$ cat src/rtl/rotate_pkg.sv
// Shared constants and state encoding for the rotate core's pixel tile buffer.
package rotate_pkg;
  localparam int ADDR_W         = 8;
  localparam int DEPTH          = 2 ** ADDR_W;
  localparam int BEAT_W         = 32;
  localparam int BYTES_PER_BEAT = 4;
  localparam int LEN_W          = ADDR_W + 1;
  localparam int WORD_W         = ADDR_W - 2;
  localparam int WPTR_W         = 7;
  localparam int RD_PORTS       = 4;

  typedef enum logic [1:0] {
    IDLE  = 2'd0,
    FILL  = 2'd1,
    READY = 2'd2
  } state_t;
endpackage

$ cat src/rtl/core_tile_buf_if.sv
// DMA write, tile control and quad-read signals between the buffer and its neighbours.
interface core_tile_buf_if;
  import rotate_pkg::*;

  logic              I_START;
  logic [LEN_W-1:0]  I_FILL_LEN;
  logic              I_WR_VALID;
  logic [BEAT_W-1:0] I_WR_DATA;
  logic              O_WR_READY;
  logic              O_DMA_READY;
  logic              I_RD_EN;
  logic [ADDR_W-1:0] I_RD_ADDR0;
  logic [ADDR_W-1:0] I_RD_ADDR1;
  logic [ADDR_W-1:0] I_RD_ADDR2;
  logic [ADDR_W-1:0] I_RD_ADDR3;
  logic [7:0]        O_RD_DATA0;
  logic [7:0]        O_RD_DATA1;
  logic [7:0]        O_RD_DATA2;
  logic [7:0]        O_RD_DATA3;
  logic              O_RD_VALID;
  logic              O_RD_ERR;
  logic              I_DONE;
  logic              O_BUSY;

  modport master (
    output I_START, I_FILL_LEN, I_WR_VALID, I_WR_DATA, I_RD_EN,
           I_RD_ADDR0, I_RD_ADDR1, I_RD_ADDR2, I_RD_ADDR3, I_DONE,
    input  O_WR_READY, O_DMA_READY, O_RD_DATA0, O_RD_DATA1, O_RD_DATA2,
           O_RD_DATA3, O_RD_VALID, O_RD_ERR, O_BUSY
  );

  modport slave (
    input  I_START, I_FILL_LEN, I_WR_VALID, I_WR_DATA, I_RD_EN,
           I_RD_ADDR0, I_RD_ADDR1, I_RD_ADDR2, I_RD_ADDR3, I_DONE,
    output O_WR_READY, O_DMA_READY, O_RD_DATA0, O_RD_DATA1, O_RD_DATA2,
           O_RD_DATA3, O_RD_VALID, O_RD_ERR, O_BUSY
  );
endinterface

$ cat src/rtl/tile_mem_4r1w.sv
// 256x8 flop array with one 32-bit word write port and four registered byte read ports.
module tile_mem_4r1w
  import rotate_pkg::*;
(
  input  logic                               clk,
  input  logic                               rst,
  input  logic                               we,
  input  logic [WORD_W-1:0]                  waddr,
  input  logic [BEAT_W-1:0]                  wdata,
  input  logic                               rd_en,
  input  logic [RD_PORTS-1:0][ADDR_W-1:0]    raddr,
  output logic [RD_PORTS-1:0][7:0]           rdata_p1
);
  logic [7:0] mem [DEPTH];

  // Byte 0 of the beat lands on the lowest address of the word.
  always_ff @(posedge clk) begin
    if (we) begin
      for (int k = 0; k < BYTES_PER_BEAT; k++) begin
        mem[{waddr, 2'(k)}] <= wdata[8*k +: 8];
      end
    end
  end

  // Stage p0 -> p1: non-blocking read of mem gives read-before-write.
  always_ff @(posedge clk or posedge rst) begin
    if (rst) begin
      rdata_p1 <= '0;
    end else if (rd_en) begin
      for (int k = 0; k < RD_PORTS; k++) begin
        rdata_p1[k] <= mem[raddr[k]];
      end
    end
  end
endmodule

$ cat src/rtl/core_tile_buf.sv
// Pixel tile buffer: DMA fills a tile, core_pixel reads four bytes per cycle until it releases it.
module core_tile_buf
  import rotate_pkg::*;
(
  input  logic            I_HCLK,
  input  logic            I_HRESET,
  core_tile_buf_if.slave  bus
);
  state_t                          state, state_nxt;
  logic [LEN_W-1:0]                len_q;
  logic [WPTR_W-1:0]               wptr;
  logic [LEN_W-1:0]                beat_end;
  logic                            wr_ready, dma_ready, busy;
  logic                            wr_fire, last_beat;
  logic [RD_PORTS-1:0][ADDR_W-1:0] raddr;
  logic [RD_PORTS-1:0][7:0]        rdata_p1;
  logic                            err_p0, err_p1, vld_p1;

  assign wr_fire   = bus.I_WR_VALID && wr_ready;
  assign beat_end  = LEN_W'({wptr, 2'b00}) + LEN_W'(BYTES_PER_BEAT);
  assign last_beat = wr_fire && (beat_end == len_q);

  always_comb begin
    state_nxt = state;
    wr_ready  = 1'b0;
    dma_ready = 1'b0;
    busy      = 1'b0;
    case (state)
      IDLE: begin
        if (bus.I_START) state_nxt = FILL;
      end
      FILL: begin
        busy     = 1'b1;
        // A zero-length tile accepts nothing and completes after one cycle.
        wr_ready = (len_q != '0);
        if (bus.I_START)                       state_nxt = FILL;
        else if (len_q == '0 || last_beat)     state_nxt = READY;
      end
      READY: begin
        busy      = 1'b1;
        dma_ready = 1'b1;
        if (bus.I_START)     state_nxt = FILL;
        else if (bus.I_DONE) state_nxt = IDLE;
      end
      default: state_nxt = IDLE;
    endcase
  end

  always_ff @(posedge I_HCLK or posedge I_HRESET) begin
    if (I_HRESET) begin
      state <= IDLE;
      len_q <= '0;
      wptr  <= '0;
    end else begin
      state <= state_nxt;
      if (bus.I_START) begin
        len_q <= bus.I_FILL_LEN;
        wptr  <= '0;
      end else if (wr_fire) begin
        wptr <= wptr + 1'b1;
      end
    end
  end

  assign raddr = {bus.I_RD_ADDR3, bus.I_RD_ADDR2, bus.I_RD_ADDR1, bus.I_RD_ADDR0};

  always_comb begin
    err_p0 = 1'b0;
    for (int k = 0; k < RD_PORTS; k++) begin
      if ({1'b0, raddr[k]} >= len_q) err_p0 = 1'b1;
    end
  end

  // Stage p0 -> p1: read status travels with the registered read data.
  always_ff @(posedge I_HCLK or posedge I_HRESET) begin
    if (I_HRESET) begin
      vld_p1 <= 1'b0;
      err_p1 <= 1'b0;
    end else begin
      vld_p1 <= bus.I_RD_EN;
      err_p1 <= bus.I_RD_EN && err_p0;
    end
  end

  tile_mem_4r1w u_mem (
    .clk      (I_HCLK),
    .rst      (I_HRESET),
    .we       (wr_fire),
    .waddr    (wptr[WORD_W-1:0]),
    .wdata    (bus.I_WR_DATA),
    .rd_en    (bus.I_RD_EN),
    .raddr    (raddr),
    .rdata_p1 (rdata_p1)
  );

  assign bus.O_WR_READY  = wr_ready;
  assign bus.O_DMA_READY = dma_ready;
  assign bus.O_BUSY      = busy;
  assign bus.O_RD_VALID  = vld_p1;
  assign bus.O_RD_ERR    = err_p1;
  assign bus.O_RD_DATA0  = rdata_p1[0];
  assign bus.O_RD_DATA1  = rdata_p1[1];
  assign bus.O_RD_DATA2  = rdata_p1[2];
  assign bus.O_RD_DATA3  = rdata_p1[3];
endmodule

$ cat src/flat_wrapper.sv
// flat-port wrapper written by rule: the top's interface ports become plain ports
module core_tile_buf_flat import rotate_pkg::*;
  (I_HCLK, I_HRESET, bus_I_START, bus_I_FILL_LEN, bus_I_WR_VALID, bus_I_WR_DATA, bus_I_RD_EN, bus_I_RD_ADDR0, bus_I_RD_ADDR1, bus_I_RD_ADDR2, bus_I_RD_ADDR3, bus_I_DONE, bus_O_WR_READY, bus_O_DMA_READY, bus_O_RD_DATA0, bus_O_RD_DATA1, bus_O_RD_DATA2, bus_O_RD_DATA3, bus_O_RD_VALID, bus_O_RD_ERR, bus_O_BUSY);
  core_tile_buf_if bus_i ();
  input  logic I_HCLK;
  input  logic I_HRESET;
  input wire logic [$bits(bus_i.I_START)-1:0] bus_I_START;
  input wire logic [$bits(bus_i.I_FILL_LEN)-1:0] bus_I_FILL_LEN;
  input wire logic [$bits(bus_i.I_WR_VALID)-1:0] bus_I_WR_VALID;
  input wire logic [$bits(bus_i.I_WR_DATA)-1:0] bus_I_WR_DATA;
  input wire logic [$bits(bus_i.I_RD_EN)-1:0] bus_I_RD_EN;
  input wire logic [$bits(bus_i.I_RD_ADDR0)-1:0] bus_I_RD_ADDR0;
  input wire logic [$bits(bus_i.I_RD_ADDR1)-1:0] bus_I_RD_ADDR1;
  input wire logic [$bits(bus_i.I_RD_ADDR2)-1:0] bus_I_RD_ADDR2;
  input wire logic [$bits(bus_i.I_RD_ADDR3)-1:0] bus_I_RD_ADDR3;
  input wire logic [$bits(bus_i.I_DONE)-1:0] bus_I_DONE;
  output wire logic [$bits(bus_i.O_WR_READY)-1:0] bus_O_WR_READY;
  output wire logic [$bits(bus_i.O_DMA_READY)-1:0] bus_O_DMA_READY;
  output wire logic [$bits(bus_i.O_RD_DATA0)-1:0] bus_O_RD_DATA0;
  output wire logic [$bits(bus_i.O_RD_DATA1)-1:0] bus_O_RD_DATA1;
  output wire logic [$bits(bus_i.O_RD_DATA2)-1:0] bus_O_RD_DATA2;
  output wire logic [$bits(bus_i.O_RD_DATA3)-1:0] bus_O_RD_DATA3;
  output wire logic [$bits(bus_i.O_RD_VALID)-1:0] bus_O_RD_VALID;
  output wire logic [$bits(bus_i.O_RD_ERR)-1:0] bus_O_RD_ERR;
  output wire logic [$bits(bus_i.O_BUSY)-1:0] bus_O_BUSY;
  assign bus_i.I_START = bus_I_START;
  assign bus_i.I_FILL_LEN = bus_I_FILL_LEN;
  assign bus_i.I_WR_VALID = bus_I_WR_VALID;
  assign bus_i.I_WR_DATA = bus_I_WR_DATA;
  assign bus_i.I_RD_EN = bus_I_RD_EN;
  assign bus_i.I_RD_ADDR0 = bus_I_RD_ADDR0;
  assign bus_i.I_RD_ADDR1 = bus_I_RD_ADDR1;
  assign bus_i.I_RD_ADDR2 = bus_I_RD_ADDR2;
  assign bus_i.I_RD_ADDR3 = bus_I_RD_ADDR3;
  assign bus_i.I_DONE = bus_I_DONE;
  assign bus_O_WR_READY = bus_i.O_WR_READY;
  assign bus_O_DMA_READY = bus_i.O_DMA_READY;
  assign bus_O_RD_DATA0 = bus_i.O_RD_DATA0;
  assign bus_O_RD_DATA1 = bus_i.O_RD_DATA1;
  assign bus_O_RD_DATA2 = bus_i.O_RD_DATA2;
  assign bus_O_RD_DATA3 = bus_i.O_RD_DATA3;
  assign bus_O_RD_VALID = bus_i.O_RD_VALID;
  assign bus_O_RD_ERR = bus_i.O_RD_ERR;
  assign bus_O_BUSY = bus_i.O_BUSY;
  core_tile_buf u_core (.I_HCLK(I_HCLK), .I_HRESET(I_HRESET), .bus(bus_i));
endmodule
$ cat config.mk
export PLATFORM = asap7
export DESIGN_NAME = core_tile_buf_flat
export DESIGN_NICKNAME = d
export VERILOG_FILES = /design/src/rtl/rotate_pkg.sv /design/src/rtl/core_tile_buf_if.sv /design/src/rtl/tile_mem_4r1w.sv /design/src/rtl/core_tile_buf.sv /design/src/flat_wrapper.sv
export SDC_FILE = /design/constraint.sdc
export NUM_CORES = 2
export LEC_CHECK = 0
export ABC_CLOCK_PERIOD_IN_PS = 710
export BUFFER_PORTS_ARGS = -buffer_cell BUFx2_ASAP7_75t_R
export CORE_MARGIN = 1.2
export CORE_UTILIZATION = 35
export CORNER = WC
export CTS_CLUSTER_DIAMETER = 25
export DETAILED_ROUTE_END_ITERATION = 12
export SLEW_MARGIN = 40
export SYNTH_ARGS = -nofsm -noshare
export SYNTH_HDL_FRONTEND = slang
export SYNTH_SLANG_ARGS = --single-unit
$ cat constraint.sdc
# times in ps, capacitances in fF
create_clock -name I_HCLK -period 710 [get_ports I_HCLK]
set_input_delay 142 -clock I_HCLK [delete_from_list [all_inputs] [get_ports I_HCLK]]
set_output_delay 142 -clock I_HCLK [all_outputs]
set_load 1 [all_outputs]
$ cat asap7_excerpts/config.mk
# Excerpt of asap7/config.mk
# A value set with ?= is a default, which the design's own settings replace.
export DONT_USE_CELLS          = *x1p*_ASAP7* *xp*_ASAP7*
export DONT_USE_CELLS          += SDF* ICG*
export PLACE_DENSITY ?= 0.60
export MIN_ROUTING_LAYER       ?= M2
export MIN_CLK_ROUTING_LAYER   ?= M4
export MAX_ROUTING_LAYER       ?= M7
$ cat asap7_excerpts/tech.lef
# Excerpt of asap7/lef/asap7_tech_1x_201209.lef
LAYER M2
  TYPE ROUTING ;
  DIRECTION HORIZONTAL ;
  WIDTH 0.018 ;
  PITCH 0.045 0.036 ;
END M2
LAYER M3
  TYPE ROUTING ;
  DIRECTION VERTICAL ;
  PITCH 0.036 ;
  WIDTH 0.018 ;
END M3
LAYER M4
  TYPE ROUTING ;
  DIRECTION HORIZONTAL ;
  PITCH 0.048 ;
  WIDTH 0.024 ;
END M4
LAYER M5
  TYPE ROUTING ;
  DIRECTION VERTICAL ;
  PITCH 0.048 ;
  WIDTH 0.024 ;
END M5
LAYER M6
  TYPE ROUTING ;
  DIRECTION HORIZONTAL ;
  PITCH 0.064 ;
  WIDTH 0.032 ;
END M6
LAYER M7
  TYPE ROUTING ;
  DIRECTION VERTICAL ;
  PITCH 0.064 ;
  WIDTH 0.032 ;
  TYPE ROUTING ;
  DIRECTION VERTICAL ;
END M7
# Excerpt of asap7/lef/asap7sc7p5t_28_R_1x_220121a.lef
SITE asap7sc7p5t
  CLASS CORE ;
  SIZE 0.054 BY 0.270 ;
END asap7sc7p5t
$ cat asap7_excerpts/setRC.tcl
# Excerpt of asap7/setRC.tcl
# Resistance in kohm and capacitance in fF, per um of wire. Final timing uses extracted values instead.
set_layer_rc -layer M2 -resistance 4.62311E-02 -capacitance 1.84542E-01
set_layer_rc -layer M3 -resistance 3.63251E-02 -capacitance 1.53955E-01
set_layer_rc -layer M4 -resistance 2.03083E-02 -capacitance 1.89434E-01
set_layer_rc -layer M5 -resistance 1.93005E-02 -capacitance 1.71593E-01
set_layer_rc -layer M6 -resistance 1.18619E-02 -capacitance 1.76146E-01
set_layer_rc -layer M7 -resistance 1.25311E-02 -capacitance 1.47030E-01
set_wire_rc -signal -resistance 3.23151E-02 -capacitance 1.73323E-01
set_wire_rc -clock -resistance 5.13971E-02 -capacitance 1.44549E-01
$ cat asap7_excerpts/cells.lib
/* Parts of the Liberty data used for synthesis and timing (excerpt, values as in the source). It
   holds, for a selection of cell families, the type with the most total area after synthesis. Some
   cells of the worst setup path after synthesis are included. Some of that path's arcs have their
   delay table, in full. Where several tables fit an arc's edges, the slowest sets its delay; tables
   that set no delay on this path are left out. Further tables are examples, with their first few
   index points only. Units and nominal conditions, the same in each file, are given once.
   Everything else is left out. */
/* asap7/lib/NLDM/asap7sc7p5t_AO_RVT_SS_nldm_211120.lib.gz */
library (asap7sc7p5t_AO_RVT_SS_nldm_211120) {
  delay_model : table_lookup;
  capacitive_load_unit (1,ff);
  leakage_power_unit : "1pW";
  time_unit : "1ps";
  voltage_unit : "1V";
  nom_temperature : 100;
  nom_voltage : 0.63;
  operating_conditions (PVT_0P63V_100C) {
    process : 1;
    temperature : 100;
    voltage : 0.63;
  }
  lu_table_template (delay_template_7x7_x1) {
    variable_1 : input_net_transition;
    variable_2 : total_output_net_capacitance;
  }
  power_lut_template (power_template_7x7_x1) {
    variable_1 : input_transition_time;
    variable_2 : total_output_net_capacitance;
  }
  cell (AO21x1_ASAP7_75t_R) {
    area : 0.08748;
    leakage_power () {
      value : 1595.57;
    }
    pin (Y) {
      direction : output;
      function : "(A1 * A2) + (B)";
      timing () {
        related_pin : "B";
        timing_sense : positive_unate;
        timing_type : combinational;
        when : "(!A1 * A2)";
        cell_fall (delay_template_7x7_x1) {
          index_1 ("5, 10, 20, 40, 80, 160, 320");
          index_2 ("0.72, 1.44, 2.88, 5.76, 11.52, 23.04, 46.08");
          values ( \
            "31.2939, 35.9284, 43.8623, 58.3496, 86.4216, 142.189, 253.517", \
            "32.5565, 37.1781, 45.1118, 59.6041, 87.6796, 143.442, 254.774", \
            "34.9007, 39.5338, 47.4676, 61.9615, 90.0488, 145.816, 257.153", \
            "39.6074, 44.2429, 52.202, 66.7101, 94.7986, 150.574, 261.908", \
            "46.4002, 51.3717, 59.6695, 74.382, 102.516, 158.295, 269.628", \
            "56.1711, 61.4026, 69.9784, 84.9869, 113.421, 169.265, 280.581", \
            "69.7435, 75.4813, 84.6152, 100.108, 128.731, 184.926, 296.471" \
          );
        }
      }
      internal_power () {
        related_pin : "B";
        when : "(!A1 * !A2)";
        rise_power (power_template_7x7_x1) {
          index_1 ("5, 10");
          index_2 ("0.72, 1.44");
          values ( \
            "0.0825674, 0.085276", \
            "0.0801757, 0.0829891" \
          );
        }
      }
    }
    pin (A1) {
      direction : input;
      capacitance : 0.514506;
    }
    pin (A2) {
      direction : input;
      capacitance : 0.528252;
    }
    pin (B) {
      direction : input;
      capacitance : 0.529141;
    }
  }
}
/* asap7/lib/NLDM/asap7sc7p5t_INVBUF_RVT_SS_nldm_220122.lib.gz */
library (asap7sc7p5t_INVBUF_RVT_SS_nldm_211120) {
  lu_table_template (delay_template_7x7_x1) {
    variable_1 : input_net_transition;
    variable_2 : total_output_net_capacitance;
  }
  cell (BUFx6f_ASAP7_75t_R) {
    area : 0.1458;
    pin (Y) {
      direction : output;
      function : "A";
      timing () {
        related_pin : "A";
        timing_sense : positive_unate;
        timing_type : combinational;
        cell_fall (delay_template_7x7_x1) {
          index_1 ("5, 10, 20, 40, 80, 160, 320");
          index_2 ("2.88, 5.76, 11.52, 23.04, 46.08, 92.16, 184.32");
          values ( \
            "23.4347, 26.8166, 32.4494, 42.4492, 61.4884, 99.0754, 174.014", \
            "25.3251, 28.6431, 34.2268, 44.2316, 63.2571, 100.827, 175.808", \
            "28.8082, 32.1925, 37.8381, 47.8333, 66.8814, 104.484, 179.415", \
            "35.6888, 39.0962, 44.7122, 54.6717, 73.7153, 111.175, 186.126", \
            "45.8207, 49.4843, 55.4354, 65.6246, 84.6795, 122.125, 197.015", \
            "59.1864, 63.2342, 69.599, 80.1976, 99.4632, 136.81, 211.456", \
            "76.2117, 80.7925, 87.8708, 99.0524, 118.571, 156.154, 230.7" \
          );
        }
      }
    }
    pin (A) {
      direction : input;
      capacitance : 1.11924;
    }
  }
}
/* asap7/lib/NLDM/asap7sc7p5t_OA_RVT_SS_nldm_211120.lib.gz */
library (asap7sc7p5t_OA_RVT_SS_nldm_211120) {
  lu_table_template (delay_template_7x7_x1) {
    variable_1 : input_net_transition;
    variable_2 : total_output_net_capacitance;
  }
  cell (OA211x2_ASAP7_75t_R) {
    area : 0.11664;
    leakage_power () {
      value : 2244.72;
    }
    pin (Y) {
      direction : output;
      function : "(A1 * B * C) + (A2 * B * C)";
    }
    pin (A1) {
      direction : input;
      capacitance : 0.452518;
    }
    pin (A2) {
      direction : input;
      capacitance : 0.481403;
    }
    pin (B) {
      direction : input;
      capacitance : 0.364942;
    }
    pin (C) {
      direction : input;
      capacitance : 0.375156;
    }
  }
  cell (OAI21x1_ASAP7_75t_R) {
    area : 0.11664;
    pin (Y) {
      direction : output;
      function : "(!A1 * !A2) + (!B)";
      timing () {
        related_pin : "A2";
        timing_sense : negative_unate;
        timing_type : combinational;
        cell_rise (delay_template_7x7_x1) {
          index_1 ("5, 10, 20, 40, 80, 160, 320");
          index_2 ("0.72, 1.44, 2.88, 5.76, 11.52, 23.04, 46.08");
          values ( \
            "15.0176, 19.6374, 28.8024, 47.0691, 83.5024, 156.346, 302.021", \
            "16.3733, 20.9956, 30.1969, 48.4706, 84.9119, 157.78, 303.42", \
            "18.913, 23.5581, 32.7193, 51.0865, 87.5827, 160.341, 305.983", \
            "23.016, 28.2691, 37.8724, 56.1437, 92.663, 165.4, 311.097", \
            "28.5238, 35.1494, 46.5346, 66.335, 102.907, 175.657, 321.127", \
            "35.9965, 44.2445, 58.6975, 82.664, 122.738, 195.824, 341.827", \
            "45.8572, 56.72, 75.1071, 105.351, 154.094, 237.068, 381.341" \
          );
        }
      }
    }
    pin (A1) {
      direction : input;
      capacitance : 1.02824;
    }
    pin (A2) {
      direction : input;
      capacitance : 0.874367;
    }
    pin (B) {
      direction : input;
      capacitance : 1.16756;
    }
  }
}
/* asap7/lib/NLDM/asap7sc7p5t_SEQ_RVT_SS_nldm_220123.lib */
library (asap7sc7p5t_SEQ_RVT_SS_nldm_220123) {
  power_lut_template (passive_power_template_7x1) {
    variable_1 : input_transition_time;
  }
  cell (DFFHQNx1_ASAP7_75t_R) {
    area : 0.2916;
    leakage_power () {
      value : 3148.24;
    }
    pin (QN) {
      direction : output;
      function : "IQN";
    }
    pin (CLK) {
      direction : input;
      capacitance : 0.446638;
      internal_power () {
        when : "(!D * !QN)";
        fall_power (passive_power_template_7x1) {
          index_1 ("5, 10, 20");
          values ( \
            "0.451302, 0.449199, 0.445102" \
          );
        }
      }
    }
    pin (D) {
      direction : input;
      capacitance : 0.524726;
    }
    ff (IQN,IQNN) {
      clocked_on : "CLK";
      next_state : "!D";
    }
  }
}
/* asap7/lib/NLDM/asap7sc7p5t_SIMPLE_RVT_SS_nldm_211120.lib.gz */
library (asap7sc7p5t_SIMPLE_RVT_SS_nldm_211120) {
  cell (NAND2x1_ASAP7_75t_R) {
    area : 0.08748;
    leakage_power () {
      value : 1019.9;
    }
    pin (Y) {
      direction : output;
      function : "(!A) + (!B)";
    }
    pin (A) {
      direction : input;
      capacitance : 0.924899;
    }
    pin (B) {
      direction : input;
      capacitance : 0.924444;
    }
  }
  cell (NOR2x1_ASAP7_75t_R) {
    area : 0.08748;
    leakage_power () {
      value : 1352.53;
    }
    pin (Y) {
      direction : output;
      function : "(!A * !B)";
    }
    pin (A) {
      direction : input;
      capacitance : 0.940205;
    }
    pin (B) {
      direction : input;
      capacitance : 0.955654;
    }
  }
}
# --- The excerpt's cells in the synthesized netlist ---
synth_cell_usage:
  columns: ["lib_cell", "count", "total_area_um2"]
  rows:
  - ["DFFHQNx1", 2048, 597.197]
  - ["AO21x1", 3595, 314.491]
  - ["OA211x2", 2674, 311.895]
  - ["NOR2x1", 3019, 264.102]
  - ["NAND2x1", 2821, 246.781]
  - ["OAI21x1", 125, 14.580]
  - ["BUFx6f", 31, 4.520]
  - ["types not in the excerpt (42)", 7531, 714.770]
  - ["all cells", 21844, 2468.336]

# --- Worst setup path after synthesis, arc by arc ---
# No wires, ideal clock.
synth_path_start:
  kind: "in2reg"
  input_arrival_ps: 142.0
synth_path_arcs:
  columns: ["lib_cell", "pins", "edge_in_out", "in_slew_ps", "load_fF", "arc_delay_ps", "out_arrival_ps"]
  rows:
  - ["BUFx6f", "A to Y", "fall to fall", 0.0, 5.14, 24.2, 166.2]
  - ["BUFx6f", "A to Y", "fall to fall", 16.0, 5.59, 30.6, 196.8]
  - ["BUFx3", "A to Y", "fall to fall", 16.7, 6.04, 38.4, 235.2]
  - ["BUFx3", "A to Y", "fall to fall", 27.3, 8.05, 45.6, 280.9]
  - ["BUFx2", "A to Y", "fall to fall", 33.8, 7.68, 55.1, 336.0]
  - ["AND2x2", "B to Y", "fall to fall", 44.9, 0.53, 39.3, 375.3]
  - ["AO21x1", "B to Y", "fall to fall", 12.8, 0.87, 34.2, 409.5]
  - ["OAI21x1", "A2 to Y", "fall to rise", 17.6, 0.51, 16.9, 426.5]
  - ["OA33x2", "A3 to Y", "rise to rise", 33.1, 0.83, 40.6, 467.0]
  - ["AOI211x1", "A2 to Y", "rise to fall", 16.7, 0.51, 22.4, 489.4]
  - ["OR4x1", "C to Y", "fall to fall", 32.5, 1.04, 63.7, 553.1]
  - ["AOI22x1", "B2 to Y", "fall to rise", 25.8, 0.53, 21.4, 574.5]
  - ["OA21x2", "B to Y", "rise to rise", 38.7, 0.53, 36.2, 610.7]
synth_path_end:
  t_arrival_ps: 610.7
  t_required_ps: 675.5
  slack_ps: 64.8

==> flow_summary.ini <==
[yosys]
synth_warnings = 1
synth.cell_area_um2 = 2470
yosys.area.top_type = DFFHQNx1
async_flop_share_pct = 2.48
synthesis.instances = 21844
synth-main-ff-cell = DFFHQNx1
yosysTopAreaCellShare_pct = 24.2
ys_ff_latch = 2100
yosysSeqAreaShare_pct = 25.0
synth_cell_type_count = 49
yosys-top-cells-count = 3595 x AO21x1, 3019 x NOR2x1, 2821 x NAND2x1, 2674 x OA211x2, 2386 x BUFx2
synth_area_per_cell_um2 = 0.113
ys_top_cells_by_area = DFFHQNx1 24%, AO21x1 13%, OA211x2 13%
yosysMostFrequentCell = AO21x1

[sta]
fin_crit_ps = 706
fmax_mhz = 1420
finalSetupViolations = 0
post-route-period-util_pct = 99.5
setup_tns_ps = 0
fin_worst_skew_ps = 17.2
report.final.hold_viol_count = 0
setup_slack_ps = 3.75
hold_slack_ps = 42.7
slew-limit-headroom_pct = 34.0
rsz0062_at_grt = false
drv_slew = 0
worstMarginPinSlew_ps = 211

[placed_design]
routabilityCongestion = 0.655
place_area_um2 = 2500
port_buffers = 115
place_hpwl_mm = 70.1
post-place-cells = 22145
preCtsSetupSlack_ps = -84.1

[critical_path]
r2r_slack_ps = 4
crit_arrival_ps = 871
crit_path_end_kind = flop
max_stage_delay_ps = 104
crit_chain = INVx1 > NAND2x1 > OR3x2 > BUFx2 > OR3x1 > BUFx6f > NOR2x2 > BUFx6f > BUFx6f > BUFx6f > NOR2x1 > AO21x1
cpMostUsedCell = BUFx6f
cpMaxStageDelayCell = DFFASRHQNx1
worstPathMaxFanout = 16
critPathKind = flop to flop
cp-start-kind = flop
cp.required_ps = 874

[die]
core.rowCount = 310
core_um2 = 7020
initial_core_util_pct = 35.1
die_w_um = 86.4
pin_count = 116
dieHeight_um = 86.4
dieArea_um2 = 7460

[outcome]
status = finished clean

[detailed_routing]
vias = 223187
routedWlPerCell_um = 4.43
drc = 0
drtAntennaViolNets = 0
drt_iter0_markers = 7288
dr.pass1.iters = 6
viasPerCell = 9.93
wirelength_mm = 99.6

[power]
power_mw = 8.86
ir_drop_mv = 2.23
internal-power_mw = 6.07
power_frac_seq_pct = 37.3
power_switching_mw = 2.77
powerDensity_nw_per_um2 = 3420
switching_share_pct = 31.2
leakage_nw = 28800
power_frac_clock_pct = 33.9
combPwrFrac_pct = 28.7

[min_path]
hold_class = input port to flop

[layout]
drive_above_1_share_pct = 34.1
final_cell_area_um2 = 2590
fin_util_pct = 36.9
final_cells = 22485
n_antenna_cell = 0
area_growth_pct = 4.96
nets = 21366
n_fill_cell = 33498

[global_route]
grt_usage_pct = 15.1
grt_pass1_vias = 175080
grt_max_degree = 55
grt_pass1_wl_mm = 131
globalRoute.totalOverflow = 0

[clock_tree]
clkSlewWorstSetupHoldPaths_ps = 21
cts_sinks = 2100
clock_path_buffers = 4
cts-root-buf = BUFx16f
cts_buffers = 141
cts_tree = done
htree_levels = 4
clk_latency_ps = 184

[job]
cap_violations = 0
## kinds of logic (layout without fill, tap and decap cells)
| logic type | count (synthesis) | after routing | synth area share (%) |
|---|---|---|---|
| AOI/OAI and AO/OA | 8843 | 8843 | 39.7 |
| and+or+nand+nor | 6679 | 6679 | 23.9 |
| buffers and inverters | 4198 | 3700 | 11.3 |
| DFF | 2100 | 2100 | 25.0 |
| xor gates and xnor gates | 18 | 18 | 0.117 |
| adders and majority gates | 5 | 5 | 0.0266 |
| other | 1 | 52 | 0.00177 |
## final timing paths
kind / from / endpoint / depth (start not counted)
hold reg to reg: u_core.u_mem.mem[169][5] / u_core.u_mem.mem[169][5] / 2
setup reg to reg: u_core.state[0] / u_core.u_mem.mem[138][4] / 12
hold / removal: bus_I_WR_DATA[14] / u_core.u_mem.mem[213][6] / 3
max in group asynchronous: I_HRESET / u_core.u_mem.rdata_p1[2] / 6
min in group asynchronous: I_HRESET / u_core.u_mem.rdata_p1[11] / 5
setup / recovery: u_core.state[0] / u_core.u_mem.mem[138][4] / 12
## registers in the layout, summed over array words and instances, names as in the netlist
| register | cells |
|---|---|
| u_core.bus.O_RD_VALID | 1 |
| u_core.u_mem.rdata_p1 | 32 |
| u_core.wptr | 7 |
| u_core.len_q | 9 |
| u_core.state | 2 |
| u_core.u_mem.mem | 2048 |
| u_core.bus.O_RD_ERR | 1 |
## worst max-delay path: cells and delay by family (launching register included)
| family | cells | cell delay (ps) |
|---|---|---|
| AOI/OAI and AO/OA | 1 | 37 |
| DFF | 1 | 104 |
| buffers and inverters | 6 | 273 |
| and+or+nand+nor | 5 | 244 |
## power groups by stage
stage / Clock (mW) / Sequential, mW / Combinational, mW
floorplan: 0 / 3.24 / 2.08
global placement: 0 / 3.38 / 2.45
detailed placement: 0 / 3.38 / 2.47
CTS: 2.99 / 3.31 / 2.48
global route: 3.08 / 3.33 / 2.60
finish: 3.01 / 3.31 / 2.55
## routing by layer
metal | part of all wire [%] | up-vias | global-route usage (%) | routed length [um]
M7 | 0.068 | - | 0.0681 | 68
M6 | 0.26 | 18 | 0.266 | 263
M1 | - | 74725 | - | -
M4 | 19 | 2564 | 7.07 | 18700
M2 | 31 | 123335 | 33.1 | 31000
M3 | 45 | 22407 | 29.5 | 45200
M5 | 4.3 | 138 | 3.86 | 4280
## repair_timing
| action | in CTS | in global routing |
|---|---|---|
| pin swaps | 0 | 3 |
| endpoints found under the setup margin | 23 | 138 |
| resized for setup | 1 | 1 |
| setup buffers | 0 | 8 |
| hold buffers | 48 | 1 |
| endpoints found under the hold margin | 189 | 2 |
| gates cloned | 0 | 0 |
## final cells by class
type | instances | area [um2] | share of cell area [%]
Multi-Input combinational cell | 15545 | 1570 | 60.7
Sequential cell | 2100 | 617 | 23.8
Timing Repair Buffer | 2123 | 227 | 8.75
Clock buffer | 196 | 72.2 | 2.79
Inverter | 1324 | 59.1 | 2.28
Tap cell | 1088 | 31.7 | 1.22
Clock inverter | 57 | 8.84 | 0.341
Tie cell | 52 | 2.27 | 0.0878
## placed cells by master, fill, tap and decap left out, types with 290 or more instances in the layout
cell | Yosys | layout
AO21x1 | 3595 | 3595
AND2x2 | 290 | 290
NAND2x1 | 2821 | 2821
DFFHQNx1 | 2048 | 2048
NOR2x1 | 3019 | 3019
OA211x2 | 2674 | 2674
BUFx3 | 424 | 399
INVx1 | 1320 | 1299
BUFx6f | 31 | 663
OA21x2 | 1114 | 1114
AO221x1 | 449 | 449
BUFx2 | 2386 | 816
Power figures use the tool's default switching activity.
